**config.mk**
```make
export PLATFORM = asap7
export DESIGN_NAME = tqvp_edge_counter_mc
export DESIGN_NICKNAME = d
export VERILOG_FILES = /design/src/rtl/tqvp_edge_counter_mc.sv
export SDC_FILE = /design/constraint.sdc
export NUM_CORES = 1
export LEC_CHECK = 0
export ABC_AREA = 1
export BUFFER_PORTS_ARGS = -buffer_cell BUFx2_ASAP7_75t_R
export CORE_AREA = 1.2 1.2 21.8 22
export CORNER = TC
export CTS_CLUSTER_SIZE = 20
export DETAILED_ROUTE_END_ITERATION = 16
export DIE_AREA = 0 0 23 23.2
export HOLD_SLACK_MARGIN = 6.0
export PLACE_DENSITY = 0.71
export SKIP_CTS_REPAIR_TIMING = 1
export SLEW_MARGIN = 20
export SYNTH_ARGS = -nofsm -noshare
export SYNTH_HDL_FRONTEND = slang
export SYNTH_SLANG_ARGS = --single-unit
```
**constraint.sdc**
```tcl
# times in ps, capacitances in fF
create_clock -name clk -period 510 [get_ports clk]
set_clock_uncertainty 15 [all_clocks]
set_input_delay 0 -clock clk [delete_from_list [all_inputs] [get_ports clk]]
set_output_delay 0 -clock clk [all_outputs]
set_load 5 [all_outputs]
```
**src/rtl/tqvp_edge_counter_mc.sv**
```systemverilog
// Multi-channel edge counter for the TinyQV peripheral bus: synchronised inputs,
// per-channel counter with compare/auto-reload, sticky match/overflow flags and interrupt.
module tqvp_edge_counter_mc #(
    parameter int NUM_CH      = 4,
    parameter int CNT_WIDTH   = 16,
    parameter int SYNC_STAGES = 2
) (
    input  logic       clk,
    input  logic       rst_n,
    input  logic [7:0] ui_in,
    output logic [7:0] uo_out,
    input  logic [3:0] address,
    input  logic       data_write,
    input  logic [7:0] data_in,
    output logic [7:0] data_out,
    output logic       user_interrupt
);
    localparam logic [2:0] WARM_DONE = 3'(SYNC_STAGES + 1);

    // Replace one byte of a counter-width value; high-byte writes vanish when the width is 8.
    function automatic logic [CNT_WIDTH-1:0] load_byte(input logic [CNT_WIDTH-1:0] cur,
                                                       input logic [7:0] b, input logic hi);
        logic [15:0] t;
        t = 16'(cur);
        if (hi) t[15:8] = b;
        else    t[7:0]  = b;
        return CNT_WIDTH'(t);
    endfunction

    logic [NUM_CH-1:0][SYNC_STAGES-1:0] sync_p0;
    logic [NUM_CH-1:0]    prev_p1, rise_p1, fall_p1;
    logic [2:0]           warm;
    logic                 warm_done;

    logic [CNT_WIDTH-1:0] cnt     [NUM_CH];
    logic [CNT_WIDTH-1:0] cnt_nxt [NUM_CH];
    logic [CNT_WIDTH-1:0] cmp     [NUM_CH];
    logic [3:0]           mode    [NUM_CH];
    logic [CNT_WIDTH-1:0] snap;
    logic [1:0]           sel;
    logic [NUM_CH-1:0]    match_flg, ovf_flg, match_set, ovf_set, sel_hit, irq_en, evt;

    logic wr_ctrl, wr_mode, wr_cnt_lo, wr_cnt_hi, wr_snap, wr_cmp_lo, wr_cmp_hi, wr_status, clr_req;
    logic unused_ui;

    assign wr_ctrl   = data_write && (address == 4'h0);
    assign wr_mode   = data_write && (address == 4'h1);
    assign wr_cnt_lo = data_write && (address == 4'h2);
    assign wr_cnt_hi = data_write && (address == 4'h3) && (CNT_WIDTH > 8);
    assign wr_snap   = data_write && (address == 4'h4);
    assign wr_cmp_lo = data_write && (address == 4'h5);
    assign wr_cmp_hi = data_write && (address == 4'h6) && (CNT_WIDTH > 8);
    assign wr_status = data_write && (address == 4'h7);
    assign clr_req   = wr_ctrl && data_in[7];
    assign warm_done = (warm == WARM_DONE);
    assign unused_ui = ^ui_in;

    // Stage p0/p1: synchronise, then register the detected edge; detection is held off
    // during warm-up so a level present through reset is not mistaken for an edge.
    always_ff @(posedge clk or negedge rst_n) begin
        if (!rst_n) begin
            sync_p0 <= '0;
            prev_p1 <= '0;
            rise_p1 <= '0;
            fall_p1 <= '0;
            warm    <= '0;
        end else begin
            if (!warm_done) warm <= warm + 3'd1;
            for (int ch = 0; ch < NUM_CH; ch++) begin
                sync_p0[ch] <= {sync_p0[ch][SYNC_STAGES-2:0], ui_in[ch]};
                prev_p1[ch] <= sync_p0[ch][SYNC_STAGES-1];
                rise_p1[ch] <= warm_done &&  sync_p0[ch][SYNC_STAGES-1] && !prev_p1[ch];
                fall_p1[ch] <= warm_done && !sync_p0[ch][SYNC_STAGES-1] &&  prev_p1[ch];
            end
        end
    end

    // Stage p2: counter next-state; a CTRL clear targets the channel named in the same write.
    always_comb begin
        for (int ch = 0; ch < NUM_CH; ch++) begin
            sel_hit[ch]   = (ch == int'(sel));
            irq_en[ch]    = mode[ch][2];
            evt[ch]       = (mode[ch][0] && rise_p1[ch]) || (mode[ch][1] && fall_p1[ch]);
            cnt_nxt[ch]   = cnt[ch];
            match_set[ch] = 1'b0;
            ovf_set[ch]   = 1'b0;
            if (clr_req && (ch == int'(data_in[1:0]))) begin
                cnt_nxt[ch] = '0;
            end else if (wr_cnt_lo && sel_hit[ch]) begin
                cnt_nxt[ch] = load_byte(cnt[ch], data_in, 1'b0);
            end else if (wr_cnt_hi && sel_hit[ch]) begin
                cnt_nxt[ch] = load_byte(cnt[ch], data_in, 1'b1);
            end else if (evt[ch]) begin
                ovf_set[ch]   = &cnt[ch];
                match_set[ch] = ((cnt[ch] + CNT_WIDTH'(1)) == cmp[ch]);
                cnt_nxt[ch]   = (match_set[ch] && mode[ch][3]) ? '0 : cnt[ch] + CNT_WIDTH'(1);
            end
        end
    end

    always_ff @(posedge clk or negedge rst_n) begin
        if (!rst_n) begin
            for (int ch = 0; ch < NUM_CH; ch++) begin
                cnt[ch]  <= '0;
                cmp[ch]  <= '0;
                mode[ch] <= '0;
            end
            match_flg <= '0;
            ovf_flg   <= '0;
            sel       <= '0;
            snap      <= '0;
        end else begin
            for (int ch = 0; ch < NUM_CH; ch++) begin
                cnt[ch] <= cnt_nxt[ch];
                if (wr_mode && sel_hit[ch])   mode[ch] <= data_in[3:0];
                if (wr_cmp_lo && sel_hit[ch]) cmp[ch]  <= load_byte(cmp[ch], data_in, 1'b0);
                if (wr_cmp_hi && sel_hit[ch]) cmp[ch]  <= load_byte(cmp[ch], data_in, 1'b1);
                if (wr_snap && sel_hit[ch])   snap     <= cnt[ch];
                match_flg[ch] <= (match_flg[ch] && !(wr_status && data_in[ch]))     || match_set[ch];
                ovf_flg[ch]   <= (ovf_flg[ch]   && !(wr_status && data_in[4 + ch])) || ovf_set[ch];
            end
            if (wr_ctrl) sel <= data_in[1:0];
        end
    end

    logic [15:0] sel_cmp, snap16;
    logic [3:0]  sel_mode;

    always_comb begin
        sel_cmp  = '0;
        sel_mode = '0;
        for (int ch = 0; ch < NUM_CH; ch++) begin
            if (sel_hit[ch]) begin
                sel_cmp  = 16'(cmp[ch]);
                sel_mode = mode[ch];
            end
        end
        snap16   = (|sel_hit) ? 16'(snap) : 16'h0000;
        data_out = 8'h00;
        case (address)
            4'h0:    data_out = {6'b0, sel};
            4'h1:    data_out = {4'b0, sel_mode};
            4'h2:    data_out = snap16[7:0];
            4'h3:    data_out = snap16[15:8];
            4'h5:    data_out = sel_cmp[7:0];
            4'h6:    data_out = sel_cmp[15:8];
            4'h7:    data_out = {4'(ovf_flg), 4'(match_flg)};
            default: data_out = 8'h00;
        endcase
    end

    assign uo_out         = 8'(match_flg);
    assign user_interrupt = |(match_flg & irq_en);
endmodule

```
**asap7_excerpts/config.mk**
```make
# Excerpt of asap7/config.mk
# The design's config.mk overrides what is set with ?=.
export DONT_USE_CELLS          = *x1p*_ASAP7* *xp*_ASAP7*
export DONT_USE_CELLS          += SDF* ICG*
export MIN_ROUTING_LAYER       ?= M2
export MIN_CLK_ROUTING_LAYER   ?= M4
export MAX_ROUTING_LAYER       ?= M7
```
**asap7_excerpts/tech.lef**
```lef
# Excerpt of asap7/lef/asap7_tech_1x_201209.lef
LAYER M2
  TYPE ROUTING ;
  DIRECTION HORIZONTAL ;
  WIDTH 0.018 ;
  PITCH 0.045 0.036 ;
END M2
LAYER M3
  TYPE ROUTING ;
  DIRECTION VERTICAL ;
  PITCH 0.036 ;
  WIDTH 0.018 ;
END M3
LAYER M4
  TYPE ROUTING ;
  DIRECTION HORIZONTAL ;
  PITCH 0.048 ;
  WIDTH 0.024 ;
END M4
LAYER M5
  TYPE ROUTING ;
  DIRECTION VERTICAL ;
  PITCH 0.048 ;
  WIDTH 0.024 ;
END M5
LAYER M6
  TYPE ROUTING ;
  DIRECTION HORIZONTAL ;
  PITCH 0.064 ;
  WIDTH 0.032 ;
END M6
LAYER M7
  TYPE ROUTING ;
  DIRECTION VERTICAL ;
  PITCH 0.064 ;
  WIDTH 0.032 ;
  TYPE ROUTING ;
  DIRECTION VERTICAL ;
END M7
# Excerpt of asap7/lef/asap7sc7p5t_28_R_1x_220121a.lef
SITE asap7sc7p5t
  CLASS CORE ;
  SIZE 0.054 BY 0.270 ;
END asap7sc7p5t
```
**asap7_excerpts/setRC.tcl**
```tcl
# Excerpt of asap7/setRC.tcl
# kohm/um and fF/um, for estimates until the routed wires are extracted.
set_layer_rc -layer M2 -resistance 4.62311E-02 -capacitance 1.84542E-01
set_layer_rc -layer M3 -resistance 3.63251E-02 -capacitance 1.53955E-01
set_layer_rc -layer M4 -resistance 2.03083E-02 -capacitance 1.89434E-01
set_layer_rc -layer M5 -resistance 1.93005E-02 -capacitance 1.71593E-01
set_layer_rc -layer M6 -resistance 1.18619E-02 -capacitance 1.76146E-01
set_layer_rc -layer M7 -resistance 1.25311E-02 -capacitance 1.47030E-01
set_wire_rc -signal -resistance 3.23151E-02 -capacitance 1.73323E-01
set_wire_rc -clock -resistance 5.13971E-02 -capacitance 1.44549E-01
```
**asap7_excerpts/cells.lib**
```liberty
/* An excerpt, not the whole library; the values are those that the flow read. It holds, for a
   selection of cell families, the type with the most total area after synthesis of the first run.
   It also covers part of the worst setup path after layout of the first run. Delay tables are given
   for some arcs of that path, cut to the rows and columns near its slews and loads. All files have
   the units and conditions of the first. Everything else is left out. */
/* asap7/lib/NLDM/asap7sc7p5t_INVBUF_RVT_TT_nldm_220122.lib.gz */
library (asap7sc7p5t_INVBUF_RVT_TT_nldm_211120) {
  delay_model : table_lookup;
  capacitive_load_unit (1,ff);
  leakage_power_unit : "1pW";
  time_unit : "1ps";
  voltage_unit : "1V";
  nom_temperature : 25;
  nom_voltage : 0.7;
  operating_conditions (PVT_0P7V_25C) {
    process : 1;
    temperature : 25;
    voltage : 0.7;
  }
  lu_table_template (delay_template_7x7_x1) {
    variable_1 : input_net_transition;
    variable_2 : total_output_net_capacitance;
  }
  cell (BUFx2_ASAP7_75t_R) {
    area : 0.0729;
    pin (Y) {
      direction : output;
      function : "A";
      timing () {
        related_pin : "A";
        timing_sense : positive_unate;
        timing_type : combinational;
        cell_fall (delay_template_7x7_x1) {
          index_1 ("20, 40");
          index_2 ("2.88, 5.76, 11.52");
          values ( \
            "26.8191, 32.0155, 41.7962", \
            "33.4216, 38.7057, 48.4234" \
          );
        }
      }
    }
    pin (A) {
      direction : input;
      capacitance : 0.534279;
    }
  }
  cell (INVx1_ASAP7_75t_R) {
    area : 0.04374;
    pin (Y) {
      direction : output;
      function : "!A";
      timing () {
        related_pin : "A";
        timing_sense : negative_unate;
        timing_type : combinational;
        cell_rise (delay_template_7x7_x1) {
          index_1 ("40, 80");
          index_2 ("5.76, 11.52");
          values ( \
            "39.9619, 62.513", \
            "54.3196, 77.9532" \
          );
        }
      }
    }
    pin (A) {
      direction : input;
      capacitance : 0.619928;
    }
  }
}
/* asap7/lib/NLDM/asap7sc7p5t_OA_RVT_TT_nldm_211120.lib.gz */
library (asap7sc7p5t_OA_RVT_TT_nldm_211120) {
  lu_table_template (delay_template_7x7_x1) {
    variable_1 : input_net_transition;
    variable_2 : total_output_net_capacitance;
  }
  cell (OA21x2_ASAP7_75t_R) {
    area : 0.10206;
    leakage_power () {
      value : 177.822;
    }
    pin (Y) {
      direction : output;
      function : "(A1 * B) + (A2 * B)";
      timing () {
        related_pin : "A1";
        timing_sense : positive_unate;
        timing_type : combinational;
        cell_fall (delay_template_7x7_x1) {
          index_1 ("5, 10, 20, 40");
          index_2 ("1.44, 2.88");
          values ( \
            "23.8591, 27.3456", \
            "25.1168, 28.5936", \
            "27.6404, 31.1131", \
            "32.2388, 35.7356" \
          );
        }
      }
    }
    pin (A1) {
      direction : input;
      capacitance : 0.554684;
    }
    pin (A2) {
      direction : input;
      capacitance : 0.584891;
    }
    pin (B) {
      direction : input;
      capacitance : 0.572654;
    }
  }
}
/* asap7/lib/NLDM/asap7sc7p5t_SEQ_RVT_TT_nldm_220123.lib */
library (asap7sc7p5t_SEQ_RVT_TT_nldm_220123) {
  cell (DFFASRHQNx1_ASAP7_75t_R) {
    area : 0.37908;
    leakage_power () {
      value : 288.555;
    }
    pin (QN) {
      direction : output;
      function : "IQN";
    }
    pin (CLK) {
      direction : input;
      capacitance : 0.462899;
    }
    pin (D) {
      direction : input;
      capacitance : 0.561679;
    }
    pin (RESETN) {
      direction : input;
      capacitance : 0.73979;
    }
    pin (SETN) {
      direction : input;
      capacitance : 1.07945;
    }
    ff (IQN,IQNN) {
      clear : "!SETN";
      clocked_on : "CLK";
      next_state : "!D";
      preset : "!RESETN";
    }
  }
}
/* asap7/lib/NLDM/asap7sc7p5t_SIMPLE_RVT_TT_nldm_211120.lib.gz */
library (asap7sc7p5t_SIMPLE_RVT_TT_nldm_211120) {
  lu_table_template (delay_template_7x7_x1) {
    variable_1 : input_net_transition;
    variable_2 : total_output_net_capacitance;
  }
  cell (NAND2x1_ASAP7_75t_R) {
    area : 0.08748;
    leakage_power () {
      value : 91.2355;
    }
    pin (Y) {
      direction : output;
      function : "(!A) + (!B)";
    }
    pin (A) {
      direction : input;
      capacitance : 0.990183;
    }
    pin (B) {
      direction : input;
      capacitance : 0.990331;
    }
  }
  cell (NOR2x1_ASAP7_75t_R) {
    area : 0.08748;
    leakage_power () {
      value : 82.0628;
    }
    pin (Y) {
      direction : output;
      function : "(!A * !B)";
      timing () {
        related_pin : "B";
        timing_sense : negative_unate;
        timing_type : combinational;
        cell_fall (delay_template_7x7_x1) {
          index_1 ("40, 80, 160");
          index_2 ("1.44, 2.88");
          values ( \
            "19.5744, 26.2043", \
            "25.9605, 35.1044", \
            "34.8514, 47.2917" \
          );
        }
      }
    }
    pin (A) {
      direction : input;
      capacitance : 1.00136;
    }
    pin (B) {
      direction : input;
      capacitance : 1.01718;
    }
  }
  cell (OR5x1_ASAP7_75t_R) {
    area : 0.11664;
    pin (Y) {
      direction : output;
      function : "(A) + (B) + (C) + (D) + (E)";
      timing () {
        related_pin : "E";
        timing_sense : positive_unate;
        timing_type : combinational;
        cell_fall (delay_template_7x7_x1) {
          index_1 ("10, 20");
          index_2 ("1.44, 2.88");
          values ( \
            "51.051, 58.3369", \
            "52.9409, 60.2208" \
          );
        }
      }
    }
    pin (A) {
      direction : input;
      capacitance : 0.516661;
    }
    pin (B) {
      direction : input;
      capacitance : 0.469667;
    }
    pin (C) {
      direction : input;
      capacitance : 0.468006;
    }
    pin (D) {
      direction : input;
      capacitance : 0.468636;
    }
    pin (E) {
      direction : input;
      capacitance : 0.505944;
    }
  }
}
```
# ---- Word level (Yosys, flattened, before mapping)
# Cells that the tools add are included.
dict set report classes {
  n_reduce_logical 139
  n_bitwise 5
  n_eq_ne 26
  mux 74
  n_addsub 5
}
# operator n
set ops {}
lappend ops {{16-bit 2-to-1 mux} 33}
lappend ops {{1-bit logical AND} 81}
lappend ops {{16-bit by 1-bit adder with 16-bit output, second input constant} 4}
lappend ops {{16-bit equality test} 4}
lappend ops {{16-bit AND reduction} 4}
lappend ops {{8-bit one-hot mux with 7 select lines} 1}
lappend ops {{1-bit 2-to-1 mux} 32}
lappend ops {{8-bit 2-to-1 mux} 4}
lappend ops {{2-bit AND reduction} 12}
lappend ops {{3-bit nonzero test} 8}
lappend ops {{4-bit by 3-bit equality test with 1-bit output, second input constant} 4}
lappend ops {{1-bit logical NOT} 16}
lappend ops {{4-bit 2-to-1 mux} 4}
lappend ops {{1-bit logical OR} 12}
lappend ops {{3-bit != test, second input constant} 4}
lappend ops {{2-bit equality test, first input constant} 4}
lappend ops {{4-bit by 2-bit equality test with 1-bit output, second input constant} 2}
lappend ops {{2-bit != test, second input constant} 4}
lappend ops {{4-bit OR reduction} 2}
lappend ops {{4-bit AND} 1}
lappend ops {{1-bit by 2-bit equality test with 1-bit output, first input constant} 2}
lappend ops {{4-bit by 1-bit equality test with 1-bit output, second input constant} 1}
lappend ops {{2-bit logical NOT} 2}
lappend ops {{4-bit logical NOT} 1}
lappend ops {{4 further kinds} 7}
dict set report totals {
  ff_bits 193
  out_inout_bits 17
  word_cells 281
}

# ---- Logic depth before layout (Yosys ltp)
# Gate-level depths: netlist of the first run.
dict set report depth {
  word_depth 8
  depth_mapped 15
}

# ---- Least setup slack after synthesis of the first run
# No wires, ideal clock.
dict set report synth_path {
  path_type {register -> register}
  from {register cnt[0] (netlist bit)}
  to {register cnt[7] (netlist bit)}
  arrival_ps 371.2
  stages_incl_launch_ff 13
  required_time_ps 470.8
  setup_time_ps 24.2
  setup_slack_ps 99.6
  period_less_slack_ps 410.4
  path_cell_list {DFFASRHQNx1 -> NOR2x2 -> NAND2x2 -> NOR2x2 -> NAND2x1 -> XOR2x2 -> OR2x2 -> NAND3x1 -> NOR3x1 -> NAND2x2 -> BUFx12f -> OAI21x1 -> AOI21x1}
}
dict set report synth_via {
  elab_chain_cells 8
}
# item line_no
set synth_rtl {}
lappend synth_rtl {{start: declaration} 35} ;# logic [CNT_WIDTH-1:0] cnt [NUM_CH];
lappend synth_rtl {{start signal: indexed assignment} 114} ;# cnt[ch] <= cnt_nxt[ch];
lappend synth_rtl {{16-bit by 1-bit adder with 16-bit output *} {95, 96}}
lappend synth_rtl {{16-bit equality test} 95} ;# match_set[ch] = ((cnt[ch] + CNT_WIDTH'(1)) == cmp[ch]);
lappend synth_rtl {{1-bit logical AND} 96} ;# cnt_nxt[ch] = (match_set[ch] && mode[ch][3]) ? '0 : cnt[ch] + CNT_WIDTH'(1);
lappend synth_rtl {{16-bit 2-to-1 mux *} 96}
lappend synth_rtl {{16-bit 2-to-1 mux *} 93} ;# end else if (evt[ch]) begin
lappend synth_rtl {{16-bit 2-to-1 mux *} 91} ;# end else if (wr_cnt_hi && sel_hit[ch]) begin
lappend synth_rtl {{16-bit 2-to-1 mux *} 89} ;# end else if (wr_cnt_lo && sel_hit[ch]) begin
lappend synth_rtl {{16-bit 2-to-1 mux *} 87} ;# if (clr_req && (ch == int'(data_in[1:0]))) begin
# Every way passes the cells marked *; elsewhere a longest branch is shown, timed or not. The select of a mux whose other input is x is not followed.
# A chain may end at the register's enable or synchronous reset.

# ---- Worst setup path after layout of the first run
dict set report layout_path {
  from {register sel[1]}
  to {output data_out[0]}
}
dict set report layout_via {
  elab_chain_cells 6
  elab_cells_between_ends 15
  cone_classes {3 x eq/ne; 10 x mux; 2 x reduce/logical}
}
# item line_no
set layout_rtl {}
lappend layout_rtl {{start: declaration} 40} ;# logic [1:0] sel;
lappend layout_rtl {{start signal: assignment} 122} ;# if (wr_ctrl) sel <= data_in[1:0];
lappend layout_rtl {{2-bit logical NOT} 81} ;# sel_hit[ch] = (ch == int'(sel));
lappend layout_rtl {{16-bit 2-to-1 mux / 4-bit 2-to-1 mux (equally long branches) (4 in a row)} 133} ;# if (sel_hit[ch]) begin
lappend layout_rtl {{8-bit one-hot mux with 7 select lines *} 140} ;# case (address)
lappend layout_rtl {{end: declaration} 15} ;# output logic [7:0] data_out,
# Every way passes the cells marked *; elsewhere a longest branch is shown, timed or not.

# ---- The excerpt's cells in the synthesized netlist of the first run
# lib_cell n area_um2
set synth_cell_usage {}
lappend synth_cell_usage {DFFASRHQNx1 193 73.162}
lappend synth_cell_usage {NOR2x1 234 20.470}
lappend synth_cell_usage {OA21x2 109 11.125}
lappend synth_cell_usage {NAND2x1 124 10.848}
lappend synth_cell_usage {INVx1 206 9.010}
lappend synth_cell_usage {BUFx2 66 4.811}
lappend synth_cell_usage {OR5x1 2 0.233}
lappend synth_cell_usage {{other types (34)} 680 79.199}
lappend synth_cell_usage {total 1614 208.858}

# ---- Cell delays on the worst setup path of the routed design of the first run
# With extracted wires. A load is pins plus wire; the timer also models wire resistance, so a delay can differ from the table's value at that load.
dict set report layout_path_start {
  path_type {register -> output}
  launch_clk_at_ps 90.8
}
# lib_cell pins edges wire_delay_in_ps in_slew_ps fanout load_cap_fF arc_delay_ps
set layout_path_arcs {}
lappend layout_path_arcs {DFFASRHQNx1 CLK->QN rise->fall 0.0 19.0 7 6.05 86.3}
lappend layout_path_arcs {INVx1 A->Y fall->rise 0.4 59.8 11 8.38 57.2}
lappend layout_path_arcs {NOR2x1 B->Y rise->fall 0.7 85.0 3 2.10 30.7}
lappend layout_path_arcs {BUFx3 A->Y fall->fall 0.1 34.0 22 17.05 44.2}
lappend layout_path_arcs {AO22x1 B1->Y fall->fall 2.4 46.3 1 0.76 37.3}
lappend layout_path_arcs {OA21x2 A1->Y fall->fall 0.1 12.1 1 1.28 25.2}
lappend layout_path_arcs {OR5x1 E->Y fall->fall 0.2 10.7 1 1.68 52.3}
lappend layout_path_arcs {BUFx2 A->Y fall->fall 0.3 23.6 1 5.17 31.9}
dict set report layout_capture {
  arrival_ps 460.6
  required_time_ps 495.0
  setup_slack_ps 34.4
}

==> flow_summary.ini, run 1 <==
[sta]
fmax_mhz = 2103
slew_viol_final = 0
setup_tns_ps = 0
period_share_pct = 93.25
setup_violations = 0
worstMarginPinSlew_ps = 203.4
slew_headroom_pct = 36.44
setup_slack_ps = 34.44
timing.final.hold_violations = 0
unrepaired_setup_endpoints_after_global_routing = false
finalCriticalPeriod_ps = 475.6

[power]
share_of_total_power_in_the_clock_network_pct = 15.0
total_power_draw_w = 0.002439
share_comb_of_total_power_pct = 55.4
power.sequential.fraction_pct = 29.6
leakage_nw = 167.0
cell_internal_pwr_w = 0.001345
power_density_nw_per_um2 = 10470
switching_part_of_the_total_pct = 44.86
worst_ir_drop_vdd_mv = 2.974
netSwitchingPower_w = 0.001094

[finish]
final_layout_size_suffix_gt1_share_pct = 23.89
num-fill-cells = 2235
layout_common_cells = NOR2x1_ASAP7_75t_R (234), INVx1_ASAP7_75t_R (206), DFFASRHQNx1_ASAP7_75t_R (193), TIEHIx1_ASAP7_75t_R (193), NAND2x1_ASAP7_75t_R (124)
sequential_cell_area_um2 = 73.16
stdcell_area_um2 = 233.0
syn2layout_area_growth_pct = 11.57
fin_cells = 2061
layout_commonest_cell = NOR2x1_ASAP7_75t_R
multiInputGateArea_um2 = 119.8
nNetsFinal = 1919
antenna_cells = 0

[yosys]
yosysSeqAreaShare_pct = 35.03
number_of_flip_flops_and_latches_in_the_synthesized_netlist = 193
synth_area_leaders = DFFASRHQNx1_ASAP7_75t_R (35%), NOR2x1_ASAP7_75t_R (9.8%), OA21x2_ASAP7_75t_R (5.3%)
yosys.area.top_type_share_pct = 35.03
synth_simple_gate_area_share_pct = 26.16
proportion_of_register_bits_with_asynchronous_set_or_reset_after_synthesis_pct = 100.0
synth_area_um2 = 208.9
synth-xor-area-share_pct = 5.473
netlist_instances = 1614
ys_dominant_reg_cell = DFFASRHQNx1_ASAP7_75t_R
synth_adder_area_share_pct = 0
yosysWarningCount = 1
fraction_of_the_mapped_netlist_area_in_compound_gates_pct = 25.75
synth_comb_area_leader = simple AND/OR/NAND/NOR gates
synth_area_leader_cell = DFFASRHQNx1_ASAP7_75t_R
synth.distinct_cells = 41
syn_area_per_cell_um2 = 0.1294

[drt]
wire_per_inst_um = 2.726
dr_wl_m3_um = 2895
detail_route.drc_violations = 0
drt_wl_total_um = 5619
routedLengthm2_um = 1869
drt_iter0_drc = 440
detailroute.via_count = 15840
vias_per_cell = 7.687
final_antenna_net_count = 0
drt_pass1_iterations = 4
m4_length_um = 756

[grt]
grt_max_degree = 82
grt_pass1_wl_um = 7985
grt_pass1_vias = 13350
grt_util_all_layers_pct = 12.28
grt-ovfl-total = 0

[worst_setup_path]
startpoint = sel[1]
r2r-end = cnt[42]
critical_path.cell_chain = INVx1 -> NOR2x1 -> BUFx3 -> AO22x1 -> OA21x2 -> OR5x1 -> BUFx2
cell_class_contributing_the_biggest_share_of_worst_path_delay = buffers and inverters
worst_setup_path_end_kind = primary output
worst-endpoint-required_ps = 495
critical_path_start_end_classification = flip-flop to primary output
reg2reg_setup_slack_ps = 49
startpoint_type = flip-flop
critPathMaxStageDelay_ps = 86
reg2reg_depth = 12
timing.critical_path.buf_inv = 3
r2r-start = cnt[32]
worst-path-max-fanout = 22
cp_num_cells = 7
cp_data_arrival_time_ps = 461
slowest_stage = DFFASRHQNx1_ASAP7_75t_R

[clocking]
ctsRootBufferMaster = BUFx4_ASAP7_75t_R
clkSinkCount = 193
clk_path_buf_depth = 2
clock_tree_from_tritoncts = done
cts_buffers = 17
clk_latency_ps = 92
path_clk_slew_ps = 19
htree_num_levels = 4

[place]
post_placement_worst_setup_slack_ps = 62.17
numPortBuffers = 31
gp_congestion = 0.6324
post-dp-hpwl_um = 4050
place_area_um2 = 219.7
placed_cells_incl_taps = 1938

[floorplanning]
initial_core_util_pct = 49.60
row_count = 76
chipHeight_um = 23.20
die_width_um = 23
num_io_pins = 40
floorplan.core_area_um2 = 421.1
die_area_um2 = 533.6

[job]
cap_viol_max_count = 0

[worst_hold_path]
worst_hold_path_type = input pin to asynchronous set/reset pin

[run_status]
outcome = finished, final reports clean
state kept, by name, indices dropped and copies added, names as in the netlist:
name       cells
cmp           64
cnt           64
snap          16
mode          12
sync_p0        8
fall_p1        4
irq_en         4
match_flg      4
ovf_flg        4
prev_p1        4
rise_p1        4
warm           3
sel            2
tightest hold or removal path: stages:
cell	delay, ps
BUFx2_ASAP7_75t_R	13
BUFx2_ASAP7_75t_R	15
BUFx2_ASAP7_75t_R	16
BUFx5_ASAP7_75t_R	18
BUFx2_ASAP7_75t_R	27
BUFx8_ASAP7_75t_R	47
power by group through the flow:
stage          registers [W]  logic (W)  clock network [W]
6_report            0.000722    0.00135           0.000365
3_5_place_dp        0.000728    0.00132                  0
4_1_cts             0.000718    0.00132           0.000366
3_3_place_gp        0.000727    0.00131                  0
2_1_floorplan       0.000692    0.00120                  0
5_1_grt             0.000728    0.00140           0.000382
metal layers:
layer	up-vias	track usage, %	part of all wire, %
M2	8844	28.24	33
M6	0	0	0.053
M1	5666	-	-
M5	4	2.398	1.7
M4	89	3.022	13
M3	1240	26.03	52
M7	-	0	0
stage by stage:
stage	hold slack [ps]	util (%)
4_1_cts	-112.2	53.74
3_5_place_dp	-9.407	52.17
3_3_place_gp	-9.515	52.17
6_report	3.917	55.34
5_1_grt	7.127	55.34
2_1_floorplan	-36.16	-
layout make-up:
type / count / area share, %
repair buffers: 144 / 4.730
clock buffers: 19 / 1.564
clock inverters: 13 / 1.264
multi-input cells: 1131 / 51.43
well taps: 152 / 1.902
inverters: 212 / 4.017
tie cells: 197 / 3.698
flip-flops and latches: 193 / 31.40
logic make-up after synthesis:
| kind of cell | Yosys count |
|---|---|
| other | 2 |
| buffers and inverters | 288 |
| AO/OA/AOI/OAI | 485 |
| XOR/XNOR | 71 |
| AND/OR/NAND/NOR | 575 |
| flip-flops | 193 |
worst max path at each step:
| stage | endpoint |
|---|---|
| global placement | cnt[2] |
| global route | data_out[1] |
| floorplan | cnt[7] |
| CTS | data_out[1] |
| detailed placement | cnt[47] |
| finish | data_out[0] |
synth_stat cells (all sizes together) (9+ instances only):
cell type and n:
NOR2 242, INV 212, DFFASRHQN 193, NAND2 137
AO21 109, OA21 109, AOI21 88, OAI21 87
BUF 76, AND2 68, XOR2 64, AND3 55
AO22 35, NAND3 26, AO221 25, OR3 24
OAI22 14, NOR3 11, AOI22 9
Note: power is estimated with default switching activity, not from simulation.
==> run 2: changes to the inputs <==
--- a/config.mk
+++ b/config.mk
@@ -13,7 +13,7 @@
 export DETAILED_ROUTE_END_ITERATION = 16
 export DIE_AREA = 0 0 23 23.2
 export HOLD_SLACK_MARGIN = 6.0
-export PLACE_DENSITY = 0.71
+export PLACE_DENSITY = 0.68
 export SKIP_CTS_REPAIR_TIMING = 1
 export SLEW_MARGIN = 20
 export SYNTH_ARGS = -nofsm -noshare
==> constraint.sdc (replaced) <==
# times in ps, capacitances in fF
create_clock -name clk -period 580 [get_ports clk]
set_clock_uncertainty 15 [all_clocks]
set_input_delay 0 -clock clk [delete_from_list [all_inputs] [get_ports clk]]
set_output_delay 0 -clock clk [all_outputs]
set_load 5 [all_outputs]
==> run 2 against run 1 <==
Net effect: sequential power is 11% lower; critical path type is now flip-flop to flip-flop; clock power fell by 12%; critical path depth grew 1; total power decreased by 12%; combinational power fell by 13%; highest routed layer unchanged; cell area shrank 0.11%; setup slack gained 55 ps.
==> flow_summary.ini, run 2 (synthesized netlist as in run 1, its figures left out) <==
[place]
numPortBuffers = 31
placed_cells_incl_taps = 1927
gp_congestion = 0.6206
post-dp-hpwl_um = 4057

[floorplanning]
row_count = 76
die_width_um = 23
initial_core_util_pct = 49.60
num_io_pins = 40
die_area_um2 = 533.6
chipHeight_um = 23.20
floorplan.core_area_um2 = 421.1

[finish]
layout_commonest_cell = NOR2x1_ASAP7_75t_R
layout_common_cells = NOR2x1_ASAP7_75t_R (234), INVx1_ASAP7_75t_R (206), DFFASRHQNx1_ASAP7_75t_R (193), TIEHIx1_ASAP7_75t_R (193), NAND2x1_ASAP7_75t_R (124)
reg.largest.list = cmp (64), cnt (64), snap (16)
antenna_cells = 0
syn2layout_area_growth_pct = 11.45
final_layout_size_suffix_gt1_share_pct = 23.69
nNetsFinal = 1914
fin_cells = 2056
num-fill-cells = 2240

[worst_setup_path]
cp_data_arrival_time_ps = 543
r2r-start = sel[1]
critical_path_start_end_classification = flip-flop to flip-flop
reg2reg_setup_slack_ps = 90
startpoint_type = flip-flop
worst-path-max-fanout = 19
startpoint = sel[1]
worst-endpoint-required_ps = 633
worst_setup_path_end_kind = flip-flop

[clocking]
cts_buffers = 17
ctsRootBufferMaster = BUFx4_ASAP7_75t_R
clk_latency_ps = 92
path_clk_slew_ps = 23
clkSinkCount = 193
clock_tree_from_tritoncts = done
clk_path_buf_depth = 2
htree_num_levels = 4

[power]
leakage_nw = 167.8
power_density_nw_per_um2 = 9210
worst_ir_drop_vdd_mv = 2.759

[sta]
finalCriticalPeriod_ps = 490.3
slew_viol_final = 0
slew_headroom_pct = 25.79
timing.final.hold_violations = 0
period_share_pct = 84.53
setup_violations = 0
worst_hold_slack_ps = 10.25
fmax_mhz = 2040
worstMarginPinSlew_ps = 237.5
setup_tns_ps = 0
unrepaired_setup_endpoints_after_global_routing = false

[drt]
detail_route.drc_violations = 0
drt_wl_total_um = 5605
routedLengthm2_um = 1930
detailroute.via_count = 15790
vias_per_cell = 7.678
m4_length_um = 701
dr_wl_m3_um = 2882
wire_per_inst_um = 2.726
drt_iter0_drc = 328
drt_pass1_iterations = 4
final_antenna_net_count = 0

[grt]
grt_max_degree = 126
grt_pass1_vias = 13430
grt_util_all_layers_pct = 12.27
grt_pass1_wl_um = 7977
grt-ovfl-total = 0

[worst_hold_path]
worst_hold_path_type = input pin to flip-flop
min_from = ui_in[1]

[job]
cap_viol_max_count = 0

[run_status]
outcome = finished, final reports clean
-- run 2: metal layers --
layer,part of all wire [%],up-vias,global-route usage (%)
M1,-,5656,-
M2,34,8907,28.75
M3,51,1120,26.22
M4,13,100,2.720
M5,1.6,2,1.879
M6,0.036,0,0
M7,0,-,0
-- run 2: critical path, stage by stage, from the launching register on --
cell	delay, ps
DFFASRHQNx1_ASAP7_75t_R	86
AND2x2_ASAP7_75t_R	59
INVx1_ASAP7_75t_R	51
NOR2x1_ASAP7_75t_R	62
INVx1_ASAP7_75t_R	21
BUFx3_ASAP7_75t_R	32
AO21x1_ASAP7_75t_R	81
NOR2x1_ASAP7_75t_R	32
AOI21x1_ASAP7_75t_R	18
-- run 2: worst paths after layout --
check / to / cells after the start
max: cnt[55] / 8
min: sync_p0[2] / 8
max reg2reg: cnt[55] / 8
min reg2reg: sync_p0[5] / 1
max in group asynchronous: cnt[17] / 10
min in group asynchronous: cmp[63] / 9
-- run 2: cell type report --
cell class | instances | area (µm²) | share of cell area (%)
repair buffers | 139 | 11.24 | 4.829
clock inverters | 13 | 2.347 | 1.008
well taps | 152 | 4.432 | 1.904
inverters | 212 | 9.360 | 4.021
flip-flops and latches | 193 | 73.16 | 31.43
multi-input cells | 1131 | 119.8 | 51.48
tie cells | 197 | 8.617 | 3.702
clock buffers | 19 | 3.776 | 1.622
-- run 2: where the power goes --
| group | internal, W | switching [W] |
|---|---|---|
| registers | 0.000498 | 0.000144 |
| clock network | 0.000152 | 0.000171 |
| logic | 0.000536 | 0.000642 |
-- run 2: per-stage QoR --
step / setup slack (ps) / area [µm²] / util, % / power (W)
after global placement: 108.4 / 218.8 / 51.96 / 0.001785
after floorplan: 169.6 / 217.4 / - / 0.001660
after global routing: 81.25 / 232.8 / 55.28 / 0.002213
after CTS: 105.1 / 224.9 / 53.41 / 0.002116
after detailed placement: 103.2 / 218.8 / 51.96 / 0.001796
final: 89.74 / 232.8 / 55.28 / 0.002144
==> run 3: changes to the inputs <==
==> constraint.sdc (replaced) <==
# times in ps, capacitances in fF
create_clock -name clk -period 472 [get_ports clk]
set_clock_uncertainty 15 [all_clocks]
set_input_delay 0 -clock clk [delete_from_list [all_inputs] [get_ports clk]]
set_output_delay 0 -clock clk [all_outputs]
set_load 5 [all_outputs]
==> run 3 against run 2 <==
Net effect: clock power grew 16%; sequential power grew 19%; cell area grew 0.43%; first-iteration DRC count shrank 0.91%; routed wire length grew 1.2%; setup slack lost 67 ps.
==> flow_summary.ini, run 3 (synthesized netlist as in run 1, its figures left out) <==
[grt]
grt-ovfl-total = 0
grt_pass1_vias = 13230
grt_util_all_layers_pct = 12.22
grt_pass1_wl_um = 7903
grt_max_degree = 60

[drt]
drt_iter0_drc = 325
detailroute.via_count = 16090
final_antenna_net_count = 0
vias_per_cell = 7.745
wire_per_inst_um = 2.731
drt_wl_total_um = 5672
drt_pass1_iterations = 4
detail_route.drc_violations = 0

[finish]
layout_common_cells = NOR2x1_ASAP7_75t_R (234), INVx1_ASAP7_75t_R (206), DFFASRHQNx1_ASAP7_75t_R (193), TIEHIx1_ASAP7_75t_R (193)
reg.largest.list = cmp (64), cnt (64), snap (16)
antenna_cells = 0
layout_commonest_cell = NOR2x1_ASAP7_75t_R
syn2layout_area_growth_pct = 11.93
nNetsFinal = 1937
fin_cells = 2077
num-fill-cells = 2252
final_layout_size_suffix_gt1_share_pct = 24.52
stdcell_area_um2 = 233.8

[clocking]
clkSinkCount = 193
clk_latency_ps = 93
htree_num_levels = 4
path_clk_slew_ps = 21
ctsRootBufferMaster = BUFx4_ASAP7_75t_R
clk_path_buf_depth = 2
clock_tree_from_tritoncts = done
cts_buffers = 17

[floorplanning]
floorplan.core_area_um2 = 421.1
row_count = 76
chipHeight_um = 23.20
num_io_pins = 40
die_width_um = 23
initial_core_util_pct = 49.60
die_area_um2 = 533.6

[place]
post-dp-hpwl_um = 4119
place_area_um2 = 221.0
numPortBuffers = 31
gp_congestion = 0.6228
placed_cells_incl_taps = 1952

[sta]
slew_viol_final = 0
worst_hold_slack_ps = 11.48
period_share_pct = 95.26
finalCriticalPeriod_ps = 449.6
fmax_mhz = 2224
worstMarginPinSlew_ps = 219.3
slew_headroom_pct = 31.48
setup_tns_ps = 0
timing.final.hold_violations = 0
unrepaired_setup_endpoints_after_global_routing = false
setup_violations = 0

[worst_setup_path]
r2r-start = cnt[33]
worst-endpoint-required_ps = 457
cp_data_arrival_time_ps = 435
reg2reg_depth = 12
slowest_stage = DFFASRHQNx1_ASAP7_75t_R
worst_setup_path_end_kind = primary output
timing.critical_path.buf_inv = 3
critPathMaxStageDelay_ps = 88
startpoint_type = flip-flop
reg2reg_setup_slack_ps = 31
critical_path.cell_chain = INVx1 -> NOR2x1 -> BUFx3 -> AO22x1 -> OA21x2 -> OR4x1 -> BUFx2
cell_class_contributing_the_biggest_share_of_worst_path_delay = buffers and inverters
worst-path-max-fanout = 16
r2r-end = cnt[32]
critical_path_start_end_classification = flip-flop to primary output

[worst_hold_path]
worst_hold_path_type = input pin to flip-flop
hold_end = cmp[52]
worstHoldPathCells = 6
min_from = data_in[4]

[run_status]
outcome = finished, final reports clean

[job]
cap_viol_max_count = 0

[power]
leakage_nw = 168.9
power_density_nw_per_um2 = 11260
total_power_draw_w = 0.002632
worst_ir_drop_vdd_mv = 3.561
==> run 3: changes by cell type in the layout (fill, tap and decap cells not counted), moves of 2 or more <==
cell | previous run | this run
BUFx3_ASAP7_75t_R | 10 | 34
INVx6_ASAP7_75t_R | 0 | 4
INVx8_ASAP7_75t_R | 4 | 0
BUFx2_ASAP7_75t_R | 121 | 124
BUFx10_ASAP7_75t_R | 19 | 17
CKINVDCx5p33_ASAP7_75t_R | 1 | 3
CKINVDCx8_ASAP7_75t_R | 2 | 0
INVx4_ASAP7_75t_R | 4 | 2
==> run 3: tightest hold or removal path: cells and delay by family <==
family | cells | cell delay, ps
compound gates | 1 | 30
buf+inv | 5 | 104
==> run 3: power by group <==
group / switching [W] / total, W / internal (W)
registers: 0.000152 / 0.000765 / 0.000613
logic: 0.000820 / 0.00149 / 0.000673
clock network: 0.000200 / 0.000374 / 0.000175
total: 0.00117 / 0.00263 / 0.00146
==> run 3: area by class of cell <==
class	count	area, µm²	area share, %
clock buffers	19	3.645	1.559
clock inverters	11	2.027	0.8669
inverters	212	9.360	4.004
multi-input cells	1131	119.8	51.26
flip-flops and latches	193	73.16	31.30
well taps	152	4.432	1.896
tie cells	197	8.617	3.686
repair buffers	162	12.70	5.432
==> run 3: routing by layer <==
layer  vias to the layer above  track usage, %  routed length (µm)
M3                        1223           26.33                2933
M4                          94           2.554                 733
M5                           2           2.165                 102
M6                           0               0                   3
M7                           -               0                   0
M1                        5701               -                   -
M2                        9066           28.22                1897
==> run 3: stage by stage <==
step / util [%] / setup WS, ps
floorplan: - / 61.62
global placement: 52.48 / 44.46
detailed placement: 52.48 / 39.95
CTS: 53.83 / 24.92
global route: 55.52 / 10.45
finish: 55.52 / 22.39
==> run 3: worst max-delay path by stage <==
| stage | startpoint | to | cells after the start |
|---|---|---|---|
| after floorplan | cnt[0] | cnt[7] | 12 |
| after global placement | sel[0] | cnt[19] | 11 |
| after detailed placement | sel[0] | cnt[19] | 11 |
| after CTS | sel[1] | data_out[3] | 7 |
| after global routing | sel[1] | data_out[2] | 7 |
| final | sel[1] | data_out[3] | 7 |
